File: src/rtl/hdlc_protocol_monitor_pkg.sv
// Shared definitions for the HDLC protocol monitor: check codes and the flag octet.
package hdlc_mon_pkg;

  typedef enum logic [1:0] {
    FLAG  = 2'd0,
    ABORT = 2'd1,
    IDLE  = 2'd2
  } err_code;

  localparam int unsigned NUM_CHECKS   = 3;
  localparam logic [7:0]  FLAG_PATTERN = 8'b0111_1110;

endpackage

File: src/rtl/hdlc_protocol_monitor_if.sv
// Observed HDLC receive/transmit signals of the design under monitor, one bit per channel.
interface hdlc_protocol_monitor_if #(
  parameter int unsigned NUM_CH = 4
);

  logic [NUM_CH-1:0] Rx;
  logic [NUM_CH-1:0] Rx_FlagDetect;
  logic [NUM_CH-1:0] Rx_ValidFrame;
  logic [NUM_CH-1:0] Rx_AbortDetect;
  logic [NUM_CH-1:0] Rx_AbortSignal;
  logic [NUM_CH-1:0] Tx;
  logic [NUM_CH-1:0] Tx_ValidFrame;

  modport master (
    output Rx, Rx_FlagDetect, Rx_ValidFrame, Rx_AbortDetect, Rx_AbortSignal, Tx, Tx_ValidFrame
  );

  modport slave (
    input Rx, Rx_FlagDetect, Rx_ValidFrame, Rx_AbortDetect, Rx_AbortSignal, Tx, Tx_ValidFrame
  );

endinterface

File: src/rtl/hdlc_protocol_monitor_ch.sv
// Per-channel checks: flag latency, abort status follow-up and Tx idle level.
module hdlc_mon_ch
  import hdlc_mon_pkg::*;
#(
  parameter int unsigned FLAG_LAT = 2,
  parameter int unsigned IDLE_LEN = 8
) (
  input  logic                  Clk,
  input  logic                  Rst,
  input  logic [NUM_CHECKS-1:0] ChkEn,
  input  logic                  Rx,
  input  logic                  Rx_FlagDetect,
  input  logic                  Rx_ValidFrame,
  input  logic                  Rx_AbortDetect,
  input  logic                  Rx_AbortSignal,
  input  logic                  Tx,
  input  logic                  Tx_ValidFrame,
  output logic [NUM_CHECKS-1:0] ErrDet
);

  localparam logic [7:0] IDLE_MAX = 8'(IDLE_LEN);

  logic [7:0]          rxHist;
  logic [7:0]          rxNext;
  logic                flagMatch;
  logic [FLAG_LAT-1:0] flagPend;
  logic                abortArm;
  logic [7:0]          idleCnt;

  // The match includes the bit on Rx this cycle, so latency counts from the last flag bit.
  always_comb begin
    rxNext    = {rxHist[6:0], Rx};
    flagMatch = (rxNext == FLAG_PATTERN);
  end

  always_ff @(posedge Clk or negedge Rst) begin
    if (!Rst) begin
      rxHist   <= '1;
      flagPend <= '0;
      abortArm <= 1'b0;
      idleCnt  <= '0;
    end else begin
      rxHist      <= rxNext;
      flagPend[0] <= flagMatch;
      for (int unsigned i = 1; i < FLAG_LAT; i++) begin
        flagPend[i] <= flagPend[i-1];
      end
      abortArm <= Rx_AbortDetect & Rx_ValidFrame;
      if (Tx_ValidFrame) begin
        idleCnt <= '0;
      end else if (idleCnt != IDLE_MAX) begin
        idleCnt <= idleCnt + 8'd1;
      end
    end
  end

  always_comb begin
    ErrDet        = '0;
    ErrDet[FLAG]  = ChkEn[FLAG] & flagPend[FLAG_LAT-1] & ~Rx_FlagDetect;
    ErrDet[ABORT] = ChkEn[ABORT] & abortArm & ~Rx_AbortSignal;
    ErrDet[IDLE]  = ChkEn[IDLE] & (idleCnt == IDLE_MAX) & ~Tx_ValidFrame & ~Tx;
  end

endmodule

File: src/rtl/hdlc_protocol_monitor.sv
// HDLC protocol monitor: per-channel checkers plus sticky flags, saturating
// error count and first-error capture.
module hdlc_protocol_monitor
  import hdlc_mon_pkg::*;
#(
  parameter int unsigned NUM_CH   = 4,
  parameter int unsigned FLAG_LAT = 2,
  parameter int unsigned IDLE_LEN = 8,
  parameter int unsigned CNT_W    = 16
) (
  input  logic                         Clk,
  input  logic                         Rst,
  input  logic [NUM_CHECKS-1:0]        ChkEn,
  input  logic                         ErrClr,
  hdlc_protocol_monitor_if.slave       Mon,
  output logic [NUM_CHECKS*NUM_CH-1:0] ErrFlags,
  output logic [CNT_W-1:0]             ErrCnt,
  output logic                         FirstErrValid,
  output logic [3:0]                   FirstErrCh,
  output logic [1:0]                   FirstErrCode
);

  localparam int unsigned NUM_ERR = NUM_CHECKS * NUM_CH;
  localparam int unsigned SUM_W   = CNT_W + 7;

  logic [NUM_ERR-1:0] errNow;
  logic [6:0]         errPop;
  logic [SUM_W-1:0]   cntSum;
  logic [CNT_W-1:0]   cntNext;
  logic               errAny;
  logic               found;
  logic               capLoad;
  logic [3:0]         capCh;
  err_code            capCode;

  for (genvar c = 0; c < NUM_CH; c++) begin : g_ch
    hdlc_mon_ch #(
      .FLAG_LAT (FLAG_LAT),
      .IDLE_LEN (IDLE_LEN)
    ) u_ch (
      .Clk            (Clk),
      .Rst            (Rst),
      .ChkEn          (ChkEn),
      .Rx             (Mon.Rx[c]),
      .Rx_FlagDetect  (Mon.Rx_FlagDetect[c]),
      .Rx_ValidFrame  (Mon.Rx_ValidFrame[c]),
      .Rx_AbortDetect (Mon.Rx_AbortDetect[c]),
      .Rx_AbortSignal (Mon.Rx_AbortSignal[c]),
      .Tx             (Mon.Tx[c]),
      .Tx_ValidFrame  (Mon.Tx_ValidFrame[c]),
      .ErrDet         (errNow[c*NUM_CHECKS +: NUM_CHECKS])
    );
  end

  // Flat index ch*3+code, so the lowest set bit is lowest channel then FLAG > ABORT > IDLE.
  always_comb begin
    errPop  = '0;
    found   = 1'b0;
    capCh   = '0;
    capCode = FLAG;
    for (int unsigned i = 0; i < NUM_ERR; i++) begin
      errPop = errPop + 7'(errNow[i]);
      if (errNow[i] && !found) begin
        found   = 1'b1;
        capCh   = 4'(i / NUM_CHECKS);
        capCode = err_code'(i % NUM_CHECKS);
      end
    end
    errAny  = |errNow;
    capLoad = errAny & (~FirstErrValid | ErrClr);
    cntSum  = SUM_W'(ErrCnt) + SUM_W'(errPop);
    cntNext = (|cntSum[SUM_W-1:CNT_W]) ? '1 : cntSum[CNT_W-1:0];
  end

  always_ff @(posedge Clk or negedge Rst) begin
    if (!Rst) begin
      ErrFlags      <= '0;
      ErrCnt        <= '0;
      FirstErrValid <= 1'b0;
      FirstErrCh    <= '0;
      FirstErrCode  <= '0;
    end else begin
      ErrFlags <= (ErrClr ? '0 : ErrFlags) | errNow;
      ErrCnt   <= cntNext;
      if (capLoad) begin
        FirstErrValid <= 1'b1;
        FirstErrCh    <= capCh;
        FirstErrCode  <= capCode;
      end else if (ErrClr) begin
        FirstErrValid <= 1'b0;
      end
    end
  end

endmodule

File: src/flat_wrapper.sv
// flat-port wrapper written by rule: the top's interface ports become plain ports
module hdlc_protocol_monitor_flat import hdlc_mon_pkg::*;
#(
  parameter int unsigned NUM_CH   = 4,
  parameter int unsigned FLAG_LAT = 2,
  parameter int unsigned IDLE_LEN = 8,
  parameter int unsigned CNT_W    = 16
)
  (Clk, Rst, ChkEn, ErrClr, ErrFlags, ErrCnt, FirstErrValid, FirstErrCh, FirstErrCode, Mon_Rx, Mon_Rx_FlagDetect, Mon_Rx_ValidFrame, Mon_Rx_AbortDetect, Mon_Rx_AbortSignal, Mon_Tx, Mon_Tx_ValidFrame);
  hdlc_protocol_monitor_if #(.NUM_CH(NUM_CH)) Mon_i ();
  input  logic Clk;
  input  logic Rst;
  input  logic [NUM_CHECKS-1:0] ChkEn;
  input  logic ErrClr;
  output logic [NUM_CHECKS*NUM_CH-1:0] ErrFlags;
  output logic [CNT_W-1:0] ErrCnt;
  output logic FirstErrValid;
  output logic [3:0] FirstErrCh;
  output logic [1:0] FirstErrCode;
  input wire logic [$bits(Mon_i.Rx)-1:0] Mon_Rx;
  input wire logic [$bits(Mon_i.Rx_FlagDetect)-1:0] Mon_Rx_FlagDetect;
  input wire logic [$bits(Mon_i.Rx_ValidFrame)-1:0] Mon_Rx_ValidFrame;
  input wire logic [$bits(Mon_i.Rx_AbortDetect)-1:0] Mon_Rx_AbortDetect;
  input wire logic [$bits(Mon_i.Rx_AbortSignal)-1:0] Mon_Rx_AbortSignal;
  input wire logic [$bits(Mon_i.Tx)-1:0] Mon_Tx;
  input wire logic [$bits(Mon_i.Tx_ValidFrame)-1:0] Mon_Tx_ValidFrame;
  assign Mon_i.Rx = Mon_Rx;
  assign Mon_i.Rx_FlagDetect = Mon_Rx_FlagDetect;
  assign Mon_i.Rx_ValidFrame = Mon_Rx_ValidFrame;
  assign Mon_i.Rx_AbortDetect = Mon_Rx_AbortDetect;
  assign Mon_i.Rx_AbortSignal = Mon_Rx_AbortSignal;
  assign Mon_i.Tx = Mon_Tx;
  assign Mon_i.Tx_ValidFrame = Mon_Tx_ValidFrame;
  hdlc_protocol_monitor #(.NUM_CH(NUM_CH), .FLAG_LAT(FLAG_LAT), .IDLE_LEN(IDLE_LEN), .CNT_W(CNT_W)) u_core (.Clk(Clk), .Rst(Rst), .ChkEn(ChkEn), .ErrClr(ErrClr), .Mon(Mon_i), .ErrFlags(ErrFlags), .ErrCnt(ErrCnt), .FirstErrValid(FirstErrValid), .FirstErrCh(FirstErrCh), .FirstErrCode(FirstErrCode));
endmodule
File: config.mk
export PLATFORM = ihp-sg13g2
export DESIGN_NAME = hdlc_protocol_monitor_flat
export DESIGN_NICKNAME = d
export VERILOG_FILES = /design/src/rtl/hdlc_protocol_monitor_pkg.sv /design/src/rtl/hdlc_protocol_monitor_if.sv /design/src/rtl/hdlc_protocol_monitor_ch.sv /design/src/rtl/hdlc_protocol_monitor.sv /design/src/flat_wrapper.sv
export SDC_FILE = /design/constraint.sdc
export NUM_CORES = 1
export LEC_CHECK = 0
export ABC_AREA = 0
export BUFFER_PORTS_ARGS = -buffer_cell sg13g2_buf_2
export CAP_MARGIN = 20
export CORE_MARGIN = 25
export CORE_UTILIZATION = 55
export DETAILED_ROUTE_END_ITERATION = 8
export PLACE_DENSITY = 0.8
export SLEW_MARGIN = 20
export SYNTH_ARGS = -nofsm -noshare
export SYNTH_HDL_FRONTEND = slang
export SYNTH_HIERARCHICAL = 1
export SYNTH_SLANG_ARGS = --single-unit
export TNS_END_PERCENT = 20
File: constraint.sdc
create_clock -name Clk -period 3.4 [get_ports Clk]
set_input_delay 0.68 -clock Clk [delete_from_list [all_inputs] [get_ports Clk]]
set_output_delay 0.68 -clock Clk [all_outputs]
set_load 0.01 [all_outputs]
File: ihp-sg13g2_excerpts/config.mk
# From ihp-sg13g2/config.mk (excerpt)
# The design's config.mk overrides what is set with ?=.
export DONT_USE_CELLS += \
sg13g2_lgcp_1 \
sg13g2_sighold \
sg13g2_slgcp_1 \
sg13g2_dfrbp_2
export MIN_ROUTING_LAYER    ?= Metal2
export MAX_ROUTING_LAYER    ?= Metal5
File: ihp-sg13g2_excerpts/tech.lef
# From ihp-sg13g2/lef/sg13g2_tech.lef (excerpt)
LAYER Metal2
  TYPE ROUTING ;
  DIRECTION VERTICAL ;
  PITCH 0.48 ;
  WIDTH 0.20 ;
END Metal2
LAYER Metal3
  TYPE ROUTING ;
  DIRECTION HORIZONTAL ;
  PITCH 0.42 ;
  WIDTH 0.20 ;
END Metal3
LAYER Metal4
  TYPE ROUTING ;
  DIRECTION VERTICAL ;
  PITCH 0.48 ;
  WIDTH 0.20 ;
END Metal4
LAYER Metal5
  TYPE ROUTING ;
  DIRECTION HORIZONTAL ;
  PITCH 0.42 ;
  WIDTH 0.20 ;
END Metal5
# From ihp-sg13g2/lef/sg13g2_stdcell.lef (excerpt)
SITE CoreSite
  CLASS CORE ;
  SIZE 0.48 BY 3.78 ;
END CoreSite
File: ihp-sg13g2_excerpts/setRC.tcl
# From ihp-sg13g2/setRC.tcl (excerpt)
# kohm/um and pF/um, for estimates until the routed wires are extracted.
set_layer_rc -layer Metal2 -resistance 2.53519E-03 -capacitance 1.69121E-04
set_layer_rc -layer Metal3 -resistance 1.54329E-03 -capacitance 1.82832E-04
set_layer_rc -layer Metal4 -resistance 6.31424E-04 -capacitance 1.66454E-04
set_layer_rc -layer Metal5 -resistance 6.84051E-04 -capacitance 8.57431E-05
set_wire_rc -signal -resistance 2.07259E-03 -capacitance 1.73072E-04
set_wire_rc -clock -resistance 2.48603E-03 -capacitance 1.44812E-04
File: ihp-sg13g2_excerpts/cells.lib
/* Parts of the Liberty data used for synthesis and timing (excerpt, values as in the source).
   Cells: for some kinds of gate, the type with the most total area after synthesis (run 1). It also
   covers part of the worst setup path after layout (run 1). Some of that path's arcs have their
   delay table, in full. Where several tables fit an arc's edges, the slowest sets its delay; tables
   that set no delay on this path are left out. Everything else is left out. */
/* ihp-sg13g2/lib/sg13g2_stdcell_typ_1p20V_25C.lib */
library (sg13g2_stdcell_typ_1p20V_25C) {
  delay_model : table_lookup;
  capacitive_load_unit (1,pf);
  leakage_power_unit : "1pW";
  time_unit : "1ns";
  voltage_unit : "1V";
  input_threshold_pct_fall : 50;
  input_threshold_pct_rise : 50;
  nom_temperature : 25;
  nom_voltage : 1.2;
  output_threshold_pct_fall : 50;
  output_threshold_pct_rise : 50;
  slew_lower_threshold_pct_fall : 20;
  slew_lower_threshold_pct_rise : 20;
  slew_upper_threshold_pct_fall : 80;
  slew_upper_threshold_pct_rise : 80;
  operating_conditions (sg13g2_stdcell_typ_1p20V_25C) {
    process : 1;
    temperature : 25;
    voltage : 1.2;
  }
  lu_table_template (TIMING_DELAY_7x7ds1) {
    variable_1 : input_net_transition;
    variable_2 : total_output_net_capacitance;
  }
  cell (sg13g2_and4_1) {
    area : 14.5152;
    pin (X) {
      direction : "output";
      function : "(A*B*C*D)";
      max_capacitance : 0.3;
      timing () {
        related_pin : "C";
        timing_sense : positive_unate;
        timing_type : combinational;
        cell_rise (TIMING_DELAY_7x7ds1) {
          index_1 ("0.0186, 0.0966, 0.174, 0.3294, 0.6408, 1.263, 2.5074");
          index_2 ("0.001, 0.0234, 0.039, 0.0648, 0.108, 0.18, 0.3");
          values ( \
            "0.135677, 0.218892, 0.264012, 0.336482, 0.456441, 0.65585, 0.988265", \
            "0.163985, 0.247489, 0.292928, 0.36531, 0.48539, 0.684994, 1.01794", \
            "0.185561, 0.270213, 0.315775, 0.388469, 0.508559, 0.708161, 1.04128", \
            "0.219531, 0.307341, 0.353256, 0.42628, 0.546785, 0.74646, 1.07889", \
            "0.270197, 0.363509, 0.410133, 0.483019, 0.603446, 0.803371, 1.13614", \
            "0.337828, 0.445484, 0.495133, 0.56716, 0.688023, 0.887675, 1.21953", \
            "0.431613, 0.562597, 0.6174, 0.694354, 0.817206, 1.01706, 1.35046" \
          );
        }
      }
    }
    pin (A) {
      direction : "input";
      capacitance : 0.00236977;
    }
    pin (B) {
      direction : "input";
      capacitance : 0.00249579;
    }
    pin (C) {
      direction : "input";
      capacitance : 0.00249119;
    }
    pin (D) {
      direction : "input";
      capacitance : 0.00249915;
    }
  }
  cell (sg13g2_dfrbpq_1) {
    area : 48.9888;
    cell_leakage_power : 510.516;
    pin (Q) {
      direction : "output";
      function : "IQ";
      max_capacitance : 0.3;
    }
    pin (CLK) {
      direction : "input";
      capacitance : 0.00276968;
    }
    pin (D) {
      direction : "input";
      capacitance : 0.00141962;
    }
    pin (RESET_B) {
      direction : "input";
      capacitance : 0.00508666;
    }
    ff (IQ,IQN) {
      clear : "RESET_B'";
      clocked_on : "CLK";
      next_state : "D";
    }
  }
  cell (sg13g2_nand2_1) {
    area : 7.2576;
    cell_leakage_power : 81.2456;
    pin (Y) {
      direction : "output";
      function : "!(A*B)";
      max_capacitance : 0.3;
    }
    pin (A) {
      direction : "input";
      capacitance : 0.00288593;
    }
    pin (B) {
      direction : "input";
      capacitance : 0.00297812;
    }
  }
  cell (sg13g2_xnor2_1) {
    area : 14.5152;
    cell_leakage_power : 194.767;
    pin (Y) {
      direction : "output";
      function : "!(A^B)";
      max_capacitance : 0.3;
    }
    pin (A) {
      direction : "input";
      capacitance : 0.00562179;
    }
    pin (B) {
      direction : "input";
      capacitance : 0.00508831;
    }
  }
  cell (sg13g2_xor2_1) {
    area : 14.5152;
    pin (X) {
      direction : "output";
      function : "(A^B)";
      max_capacitance : 0.3;
      timing () {
        related_pin : "B";
        timing_sense : positive_unate;
        timing_type : combinational;
        when : "!A";
        cell_rise (TIMING_DELAY_7x7ds1) {
          index_1 ("0.0186, 0.0966, 0.174, 0.3294, 0.6408, 1.263, 2.5074");
          index_2 ("0.001, 0.0234, 0.039, 0.0648, 0.108, 0.18, 0.3");
          values ( \
            "0.0748588, 0.203347, 0.292217, 0.440351, 0.688996, 1.10486, 1.79748", \
            "0.106176, 0.236836, 0.326459, 0.474968, 0.723575, 1.1395, 1.83238", \
            "0.127468, 0.258204, 0.347816, 0.496313, 0.745252, 1.16054, 1.85355", \
            "0.158904, 0.289961, 0.379787, 0.528071, 0.776976, 1.1926, 1.8856", \
            "0.203132, 0.33678, 0.426962, 0.574869, 0.823816, 1.23898, 1.93141", \
            "0.26273, 0.40308, 0.493507, 0.641577, 0.890709, 1.30495, 1.99694", \
            "0.338786, 0.497061, 0.586137, 0.734581, 0.983348, 1.39776, 2.08997" \
          );
        }
      }
    }
    pin (A) {
      direction : "input";
      capacitance : 0.00574527;
    }
    pin (B) {
      direction : "input";
      capacitance : 0.00513561;
    }
  }
}
## Word-level counts from Yosys, hierarchy flattened

Index checks and enable logic that the tools add are counted.

| operators by class | value |
|---|---|
| add/sub/neg operators | 16 |
| equal/unequal tests | 12 |
| muxes and demuxes | 43 |
| bitwise operators | 52 |
| reduce and logical (&&, ||, !) cells | 29 |

Operators with widths:

| kind | number |
|---|---|
| $add A7 B1 Y7 | 10 |
| $mux W8 | 8 |
| $and A1 B1 Y1 | 33 |
| $add A8 B1 Y8 const B | 4 |
| $eq A8 B4 Y1 const B | 4 |
| $eq A8 B7 Y1 const B | 4 |
| $mux W2 | 16 |
| $ne A8 B4 Y1 const B | 4 |
| $add A16 B7 Y17 | 1 |
| $mux W1 | 17 |
| $not A1 Y1 | 17 |
| $mux W16 | 1 |
| $mux W12 | 1 |
| $or A12 B12 Y12 | 1 |
| $reduce_or A12 Y1 | 1 |
| $logic_and A1 B1 Y1 | 11 |
| $logic_not A1 Y1 | 11 |
| $reduce_bool A2 Y1 | 5 |
| $reduce_or A7 Y1 | 1 |
| $add A1 B1 Y2 | 1 |
| $or A1 B1 Y1 | 1 |

| word-level totals | value |
|---|---|
| bits in registers | 107 |
| output and inout bits | 35 |
| word-level logic and storage cells | 173 |

## Longest topological paths before layout

Gate-level depths: netlist (run 1).

| depth | value |
|---|---|
| depth after elaboration | 36 |
| mapped depth | 17 |
| depth with buffers taken out | 14 |

## Hierarchy

The synthesis (run 1) kept the hierarchy.

Modules (own cells, without submodules):

| module | instances | cells an instance | area each (um^2) | sequential area each (um^2) |
|---|---|---|---|---|
| hdlc_mon_ch (u_core.g_ch[1].u_ch ...) | 3 | 58 | 1284.6 | 881.8 |
| hdlc_protocol_monitor | 1 | 242 | 3746.6 | 1616.6 |
| hdlc_mon_ch (u_core.g_ch[0].u_ch) | 1 | 58 | 1270.1 | 881.8 |

## Worst setup path after synthesis (run 1)

Ideal clock, no wire load.

| timing | value |
|---|---|
| path type | in2reg |
| start point | in Mon_Tx_ValidFrame[2] |
| end point | reg u_core.ErrCnt[10] |
| setup time | 0.122 ns |
| arrival time | 2.694 ns |
| path slack | 0.584 ns |
| stages on the path | 16 |
| buffers on the path | 3 |
| cell sequence | buf_1 nor2_1 and3_1 xnor2_1 xnor2_1 xor2_1 xnor2_1 a21oi_2 or2_1 buf_4 a221oi_1 a21o_2 nor2_2 buf_8 nor3_2 mux2_1 |

| between the ends | value |
|---|---|
| longest elaborated chain between the ends | 10 |

RTL lines:

| element | RTL line | source |
|---|---|---|
| start: declaration | flat_wrapper.sv:26 | `input wire logic [$bits(Mon_i.Tx_ValidFrame)-1:0] Mon_Tx_ValidFrame;` |
| $not A1 Y1 (*) | hdlc_protocol_monitor_ch.sv:61 | `ErrDet[IDLE] = ChkEn[IDLE] & (idleCnt == IDLE_MAX) & ~Tx_ValidFrame & ~Tx;` |
| $and A1 B1 Y1 (*) (2 in series) | hdlc_protocol_monitor_ch.sv:61 |  |
| via u_core.errNow[8] | hdlc_protocol_monitor.sv:26 | `logic [NUM_ERR-1:0] errNow;` |
| $add A7 B1 Y7 (*) (4 in series) | hdlc_protocol_monitor.sv:62 | `errPop = errPop + 7'(errNow[i]);` |
| $add A16 B7 Y17 (*) | hdlc_protocol_monitor.sv:71 | `cntSum = SUM_W'(ErrCnt) + SUM_W'(errPop);` |
| $reduce_or A7 Y1 | hdlc_protocol_monitor.sv:72 | `cntNext = (\|cntSum[SUM_W-1:CNT_W]) ? '1 : cntSum[CNT_W-1:0];` |
| $mux W16 (*) | hdlc_protocol_monitor.sv:72 |  |
| via u_core.cntNext[10] | hdlc_protocol_monitor.sv:29 | `logic [CNT_W-1:0] cntNext;` |
| end signal: assignment | hdlc_protocol_monitor.sv:84 | `ErrCnt <= cntNext;` |
| end: declaration | hdlc_protocol_monitor.sv:17 | `output logic [CNT_W-1:0] ErrCnt,` |

Mark *: on every way through the listed nets, which the timed path passes. The rest lies on a longest branch.
A chain may end at the register's enable or synchronous reset.

## Worst setup path in the final report (run 1)

| timing | value |
|---|---|
| start point | reg u_core.g_ch[3].u_ch.idleCnt[5] |
| end point | reg u_core.ErrCnt[7] |

| between the ends | value |
|---|---|
| longest elaborated chain between the ends | 8 |

RTL lines:

| element | RTL line | source |
|---|---|---|
| start: declaration | hdlc_protocol_monitor_ch.sv:28 | `logic [7:0] idleCnt;` |
| start signal: assignment | hdlc_protocol_monitor_ch.sv:52 | `idleCnt <= idleCnt + 8'd1;` |
| $eq A8 B4 Y1 (*) | hdlc_protocol_monitor_ch.sv:61 |  |
| $and A1 B1 Y1 (*) (3 in series) | hdlc_protocol_monitor_ch.sv:61 |  |
| via u_core.errNow[11] | hdlc_protocol_monitor.sv:26 |  |
| $add A7 B1 Y7 (*) | hdlc_protocol_monitor.sv:62 |  |
| $add A16 B7 Y17 (*) | hdlc_protocol_monitor.sv:71 |  |
| $reduce_or A7 Y1 | hdlc_protocol_monitor.sv:72 |  |
| $mux W16 (*) | hdlc_protocol_monitor.sv:72 |  |
| via u_core.cntNext[7] | hdlc_protocol_monitor.sv:29 |  |

Marks and branches as above.

## Use of the excerpt's cells after synthesis (run 1)

Instances and area:

| cell type | number | area (um^2) |
|---|---|---|
| dfrbpq_1 | 105 | 5143.8 |
| xnor2_1 | 30 | 435.5 |
| nand2_1 | 45 | 326.6 |
| xor2_1 | 12 | 174.2 |
| and4_1 | 4 | 58.1 |
| other types (30) | 278 | 2732.3 |
| total | 474 | 8870.5 |

## Worst setup path after layout (run 1), arc by arc

Loads are pin plus wire capacitance. Wire resistance can move a delay away from a plain table lookup.

| launch | value |
|---|---|
| path type | reg2reg |
| launch clock arrival | 0.3350 ns |

Arc by arc:

| cell type | arc | transitions | wire delay to the input (ns) | input slew (ns) | load capacitance (pF) | arc delay (ns) |
|---|---|---|---|---|---|---|
| dfrbpq_1 | CLK to Q | rise to fall | 0.0000 | 0.0359 | 0.0240 | 0.2186 |
| nor4_2 | A to Y | fall to rise | 0.0002 | 0.0793 | 0.0040 | 0.1489 |
| and4_1 | C to X | rise to rise | 0.0000 | 0.0999 | 0.0152 | 0.2178 |
| and3_1 | B to X | rise to rise | 0.0002 | 0.0845 | 0.0498 | 0.2741 |
| xnor2_1 | A to Y | rise to rise | 0.0018 | 0.2098 | 0.0060 | 0.1480 |
| xnor2_1 | B to Y | rise to rise | 0.0000 | 0.0991 | 0.0152 | 0.1656 |
| xor2_1 | B to X | rise to rise | 0.0002 | 0.1624 | 0.0292 | 0.2883 |
| xnor2_1 | A to Y | rise to fall | 0.0003 | 0.2701 | 0.0092 | 0.1605 |
| o21ai_1 | A2 to Y | fall to rise | 0.0001 | 0.0960 | 0.0130 | 0.1754 |
| a21o_1 | A2 to X | rise to rise | 0.0001 | 0.1626 | 0.0170 | 0.1897 |
| a221oi_1 | A2 to Y | rise to fall | 0.0002 | 0.0818 | 0.0035 | 0.0936 |
| a21o_2 | B1 to X | fall to fall | 0.0000 | 0.0800 | 0.0105 | 0.1586 |
| nor2_2 | B to Y | fall to rise | 0.0001 | 0.0410 | 0.0423 | 0.1641 |
| buf_1 | A to X | rise to rise | 0.0001 | 0.1887 | 0.0313 | 0.1956 |
| or3_1 | C to X | rise to rise | 0.0002 | 0.1339 | 0.0071 | 0.1220 |
| nand3_1 | C to Y | rise to fall | 0.0001 | 0.0414 | 0.0027 | 0.0753 |

| at the end point | value |
|---|---|
| arrival time | 3.1346 ns |
| required time | 3.6118 ns |
| path slack | 0.4772 ns |

==> metrics.txt, run 1 <==
status=finished with violations; failing checks=max-fanout violations; core area=15700 um^2; n_taps=0; Leakage=417 nW; drc violations=0; share of post-route cells with drive strength above 1=0.162; CTS root buffer=buf_4; Cells after Synth=474; Total GRT Usage=0.0649; Sink Count=105; Post-synth top cells=dfrbpq_1, nand2_1, nor2_1; Final nets=602; Via Count=3539; Post-CTS Setup Inserts=0; Tmin final=2.92 ns; PortBufs=66; synth-to-layout area growth=11.5%; Rel. slew slack=0.855; 1st-iter DRT viols=202; RSZ-0062 raised after global routing=no; synthesis-stage register bit count=105; Die W=177 um; post-DP HPWL=11500 um; WP data required=3.61 ns; WS Path Type=reg2reg; Pins Over Slew Limit=0; reg2reg setup slack=0.48 ns; # diodes=0; hold path start=u_core/g_ch[1].u_ch/flagPend[0]; wire length on Metal4=145 um; total power=2.77 mW; worst r2r src=u_core/g_ch[3].u_ch/idleCnt[5]; # hold bufs at CTS=0; FP Rows=33; setup_tns=0 ns; Initial DRT Pass Iterations=4; largest net degree at the start of global routing=17; first-pass GRT wire length=23400 um; die area=31300 um^2; cts bufs inserted=17; sequential area share after synthesis=0.580; Max clock buf depth=2; total detailed-routing wirelength=14600 um; # setup viols final=0; final worst clock skew=0.00485 ns; Slew @ Worst Pin=0.365 ns; Util after Layout=0.628; # IOs=69; top cell type's share of synthesized area=0.580; worst-path maximum fanout=8; RePlAce Congestion=0.513; Worst setup SP type=flip-flop; hold endpoint=u_core/g_ch[1].u_ch/flagPend[1]; Worst IR Drop VDD=0.00555 V; drt wl/cell=25.4 um; CTS tree=built; Initial Utilization=0.563; total global routing overflow=0; number of global-route vias before repair=3644; CP arrival=3.13 ns; Warnings, synthesis=8; WHS Path Cells=0; post-CTS resize count=0; area leader, netlist=dfrbpq_1; Reg clk slew, reported paths=0.04 ns; mapped cell area=8870 um^2; vias per inst=6.18; pins over their fanout limit=1; max-cap viol count=0; WL Metal2=8580 um; Synth area leaders=dfrbpq_1, xnor2_1, nand2_1, nor2_1, a21oi_1; synth unique cells=35; worst-case reg-to-reg path depth=15; worst skew pair latency=0.34 ns; initial antenna violation count=0; Fin. Hold Viols=0; Die Y=177 um; Metal3 routed WL=5850 um; Highest Clock Rate=342 MHz; ys flop type=dfrbpq_1; type of the worst min-delay path=reg2reg; antenna viol nets, final=0; crit end category=flip-flop; syn avg cell area=18.7 um^2; most frequent cell after synthesis=dfrbpq_1; # H-tree levels=4; Power Dens Cells=280 nW/um^2; Final period util=0.860; Worst R2R End=u_core/ErrCnt[7]
==> power by group <==
group          total, mW  switching (mW)  internal, mW
Combinational      0.312           0.179         0.133
Clock              0.645           0.284         0.361
Sequential          1.82          0.0458          1.77
==> cells by family after synthesis <==
kind of cell | share of synthesized area
flip-flops | 0.580
other | 0.000818
AND/OR/NAND/NOR | 0.208
AO/OA/AOI/OAI | 0.0965
multiplexers | 0.0102
XOR/XNOR | 0.0687
buffers and inverters | 0.0358
==> worst max-delay path, cell delays in order (launching register included) <==
cell and delay [ns]:
dfrbpq_1 0.22, nor4_2 0.15, and4_1 0.22, and3_1 0.27, xnor2_1 0.15, xnor2_1 0.17, xor2_1 0.29, xnor2_1 0.16
o21ai_1 0.18, a21o_1 0.19, a221oi_1 0.09, a21o_2 0.16, nor2_2 0.16, buf_1 0.20, or3_1 0.12, nand3_1 0.08
==> cells in the final DEF, fill, tap and decap left out, drive strengths merged, types with 10 or more instances in the layout <==
cell	instances
o21ai	28
nor4	10
nand3	13
xnor2	30
a21o	17
buf	107
nor3	20
dfrbpq	105
nand2	45
or3	16
nor2	48
a21oi	29
inv	31
xor2	12
==> layer usage <==
metal | vias to the layer above | GRT usage | share of wire
Metal2 | 1593 | 0.177 | 0.59
Metal4 | 0 | 0 | 0.0099
Metal5 | - | 0 | 0
Metal1 | 1902 | - | -
Metal3 | 44 | 0.0920 | 0.40
==> area by class of cell <==
type                       instances  area (um^2)
clock buffer                      17          392
clock inverter                     7         38.1
fill                             810         5850
inverter                          24          131
multi-input combinational        328         3400
sequential                       105         5140
tie                                2         14.5
timing repair buffer              90          773
==> sequential cells by signal, summed over array words and instances, names as in the netlist <==
| register | flops |
|---|---|
| u_core/g_ch.u_ch/idleCnt | 32 |
| u_core/g_ch.u_ch/rxHist | 28 |
| u_core/ErrCnt | 16 |
| u_core/ErrFlags | 12 |
| u_core/g_ch.u_ch/flagPend | 8 |
| u_core/g_ch.u_ch/abortArm | 4 |
| u_core/FirstErrCh | 2 |
| u_core/FirstErrCode | 2 |
| u_core/FirstErrValid | 1 |
==> through the flow <==
stage / instances / instance area (um^2) / setup WS, ns / hold WS, ns
after CTS: 573 / 9890 / 0.524 / 0.193
final: 573 / 9890 / 0.477 / 0.194
after global placement: 549 / 9460 / 0.373 / 0.184
after detailed placement: 549 / 9460 / 0.225 / 0.184
after floorplan: 475 / 8880 / 0.584 / 0.184
after global routing: 573 / 9890 / 0.233 / 0.197
==> worst max path at each step <==
stage,startpoint,end,slack (ns),depth (start not counted)
final,u_core/g_ch[3].u_ch/idleCnt[5],u_core/ErrCnt[7],0.48,15
after global routing,u_core/g_ch[3].u_ch/idleCnt[5],u_core/ErrCnt[7],0.23,15
after CTS,u_core/g_ch[3].u_ch/idleCnt[5],u_core/ErrCnt[7],0.52,15
after detailed placement,ChkEn[0],u_core/ErrCnt[7],0.23,15
after global placement,ChkEn[0],u_core/ErrCnt[7],0.37,15
after floorplan,Mon_Tx_ValidFrame[2],u_core/ErrCnt[10],0.58,16
(Power assumes the default switching activity.)
==> inputs of run 2 (changes only) <==
Settings changed: REMOVE_ABC_BUFFERS set to 1.
==> metrics.txt, run 2 (synthesized netlist as in run 1, its figures left out) <==
Post-CTS Setup Inserts=0 (unchanged); Top reg by flops=u_core/g_ch.u_ch/idleCnt; final hold slack=0.194 ns (-0.000488 ns); PortBufs=66 (unchanged); status=finished with violations; FP Rows=33 (unchanged); Reg clk slew, reported paths=0.04 ns (about the same); Final nets=603 (+0.17%); antenna viol nets, final=0 (unchanged); CTS tree=built; synth-to-layout area growth=11.6% (about the same); Util after Layout=0.629 (about the same); setup_tns=0 ns (unchanged); Slew @ Worst Pin=0.386 ns (+0.0217 ns); drt wl/cell=26.1 um (+2.4%); WP data required=3.60 ns (about the same); CP arrival=3.02 ns (-0.11 ns); most common cell after layout, fill and taps aside=dfrbpq_1; RePlAce Congestion=0.510 (-0.68%); Worst R2R End=u_core/ErrCnt[7]; Reg power frac=0.656 (about the same); post-DP HPWL=11800 um (+2.9%); Fin. Hold Viols=0 (unchanged); Rel. slew slack=0.846 (-0.00865); failing checks=max-fanout violations; Die W=177 um (unchanged); Worst setup SP type=flip-flop; Largest regs=u_core/g_ch.u_ch/idleCnt x32, u_core/g_ch.u_ch/rxHist x28, u_core/ErrCnt x16; CTS root buffer=buf_4; largest net degree at the start of global routing=17 (unchanged); # hold bufs at CTS=0 (unchanged); total power=2.77 mW (about the same); final worst clock skew=0.00568 ns (+0.000828 ns); Tmin final=2.82 ns (-0.105 ns); # IOs=69 (unchanged); total global routing overflow=0 (unchanged); # H-tree levels=4 (unchanged); Place WS=0.292 ns (+0.0665 ns); share of post-route cells with drive strength above 1=0.162 (-0.000283); WHS Path Cells=0 (unchanged); P_int=2.26 mW (about the same); post-CTS resize count=0 (unchanged); # diodes=0 (unchanged); WS Path Type=reg2reg; RSZ-0062 raised after global routing=no; Sw Ratio=0.183 (about the same); hold path start=u_core/g_ch[2].u_ch/flagPend[0]; Die Y=177 um (unchanged); final worst slack=0.583 ns (+0.105 ns); Worst IR Drop VDD=0.00550 V (-1.0%); max-cap viol count=0 (unchanged); cts bufs inserted=17 (unchanged); reg2reg setup slack=0.58 ns (+0.11 ns); worst skew pair latency=0.33 ns (about the same); worst r2r src=u_core/g_ch[3].u_ch/idleCnt[5]; clock power share=0.233 (about the same); commonest cells after routing, fill and taps aside=dfrbpq_1, buf_2, nand2_1, nor2_1, inv_1; pins over their fanout limit=1 (unchanged); NetSw=0.508 mW (about the same); Via Count=3607 (+1.9%); die area=31300 um^2 (unchanged); Initial DRT Pass Iterations=5 (+1); Sink Count=105 (unchanged); # setup viols final=0 (unchanged); core area=15700 um^2 (unchanged); type of the worst min-delay path=reg2reg; Total GRT Usage=0.0656 (+0.000692); worst-path maximum fanout=8 (unchanged); hold endpoint=u_core/g_ch[2].u_ch/flagPend[1]; total detailed-routing wirelength=15000 um (+2.6%); Leakage=422 nW (+1.3%); Power Dens Cells=280 nW/um^2 (about the same); 1st-iter DRT viols=226 (+12%); drc violations=0 (unchanged); Pins Over Slew Limit=0 (unchanged); first-pass GRT wire length=23800 um (+1.6%); number of global-route vias before repair=3652 (+0.22%); worst-case reg-to-reg path depth=15 (unchanged); n_taps=0 (unchanged); Max clock buf depth=2 (unchanged); Final period util=0.829 (-0.0310); vias per inst=6.28 (+1.7%); max reg flops=32 (unchanged); Highest Clock Rate=355 MHz (+3.7%); Gate power share=0.111 (-0.002); Initial Utilization=0.563 (unchanged); initial antenna violation count=0 (unchanged); crit end category=flip-flop
[run 2: cell count changes in the layout (fill, tap and decap cells not counted)]
| cell | previous run | this run |
|---|---|---|
| buf_1 | 24 | 25 |
[run 2: layout make-up]
type / instances / area (um^2)
Fill cell: 780 / 5850
Clock buffer: 17 / 392
Inverter: 24 / 131
Timing Repair Buffer: 91 / 780
Tie cell: 2 / 14.5
Multi-Input combinational cell: 328 / 3400
Sequential cell: 105 / 5140
Clock inverter: 7 / 38.1
[run 2: critical path: stages, from the launching register on]
cell and delay (ns):
dfrbpq_1 0.22, nor4_2 0.14, and4_1 0.20, and3_1 0.25, xnor2_1 0.15, xnor2_1 0.18, xor2_1 0.28, xnor2_1 0.15
o21ai_1 0.16, a21o_1 0.19, a221oi_1 0.10, a21o_2 0.16, nor2_2 0.17, buf_1 0.17, or3_1 0.10, nand3_1 0.07
[run 2: layer usage]
metal	wire length, um	GRT usage	vias to the layer above
Metal4	460	0	4
Metal5	41	0	-
Metal3	6110	0.0954	87
Metal1	-	-	1895
Metal2	8350	0.176	1621
[run 2: how the worst max path moves through the flow]
| stage | from | end |
|---|---|---|
| after global routing | u_core/g_ch[3].u_ch/idleCnt[5] | u_core/ErrCnt[12] |
| after global placement | ChkEn[1] | u_core/ErrCnt[13] |
| after detailed placement | ChkEn[1] | u_core/ErrCnt[7] |
| final | u_core/g_ch[3].u_ch/idleCnt[5] | u_core/ErrCnt[7] |
| after floorplan | ChkEn[0] | u_core/ErrCnt[9] |
| after CTS | u_core/g_ch[3].u_ch/idleCnt[5] | u_core/ErrCnt[7] |
[run 2: per-stage QoR]
stage,cells,area [um^2]
2_1_floorplan,459,8690
3_5_place_dp,550,9470
5_1_grt,574,9900
3_3_place_gp,550,9470
6_report,574,9900
4_1_cts,574,9900
[run 2: power groups by stage]
stage	Combinational (mW)	Sequential (mW)	Clock (mW)
floorplan	0.177	1.84	0
global placement	0.302	1.83	0
detailed placement	0.311	1.84	0
CTS	0.312	1.82	0.661
global route	0.347	1.83	0.700
finish	0.308	1.82	0.647
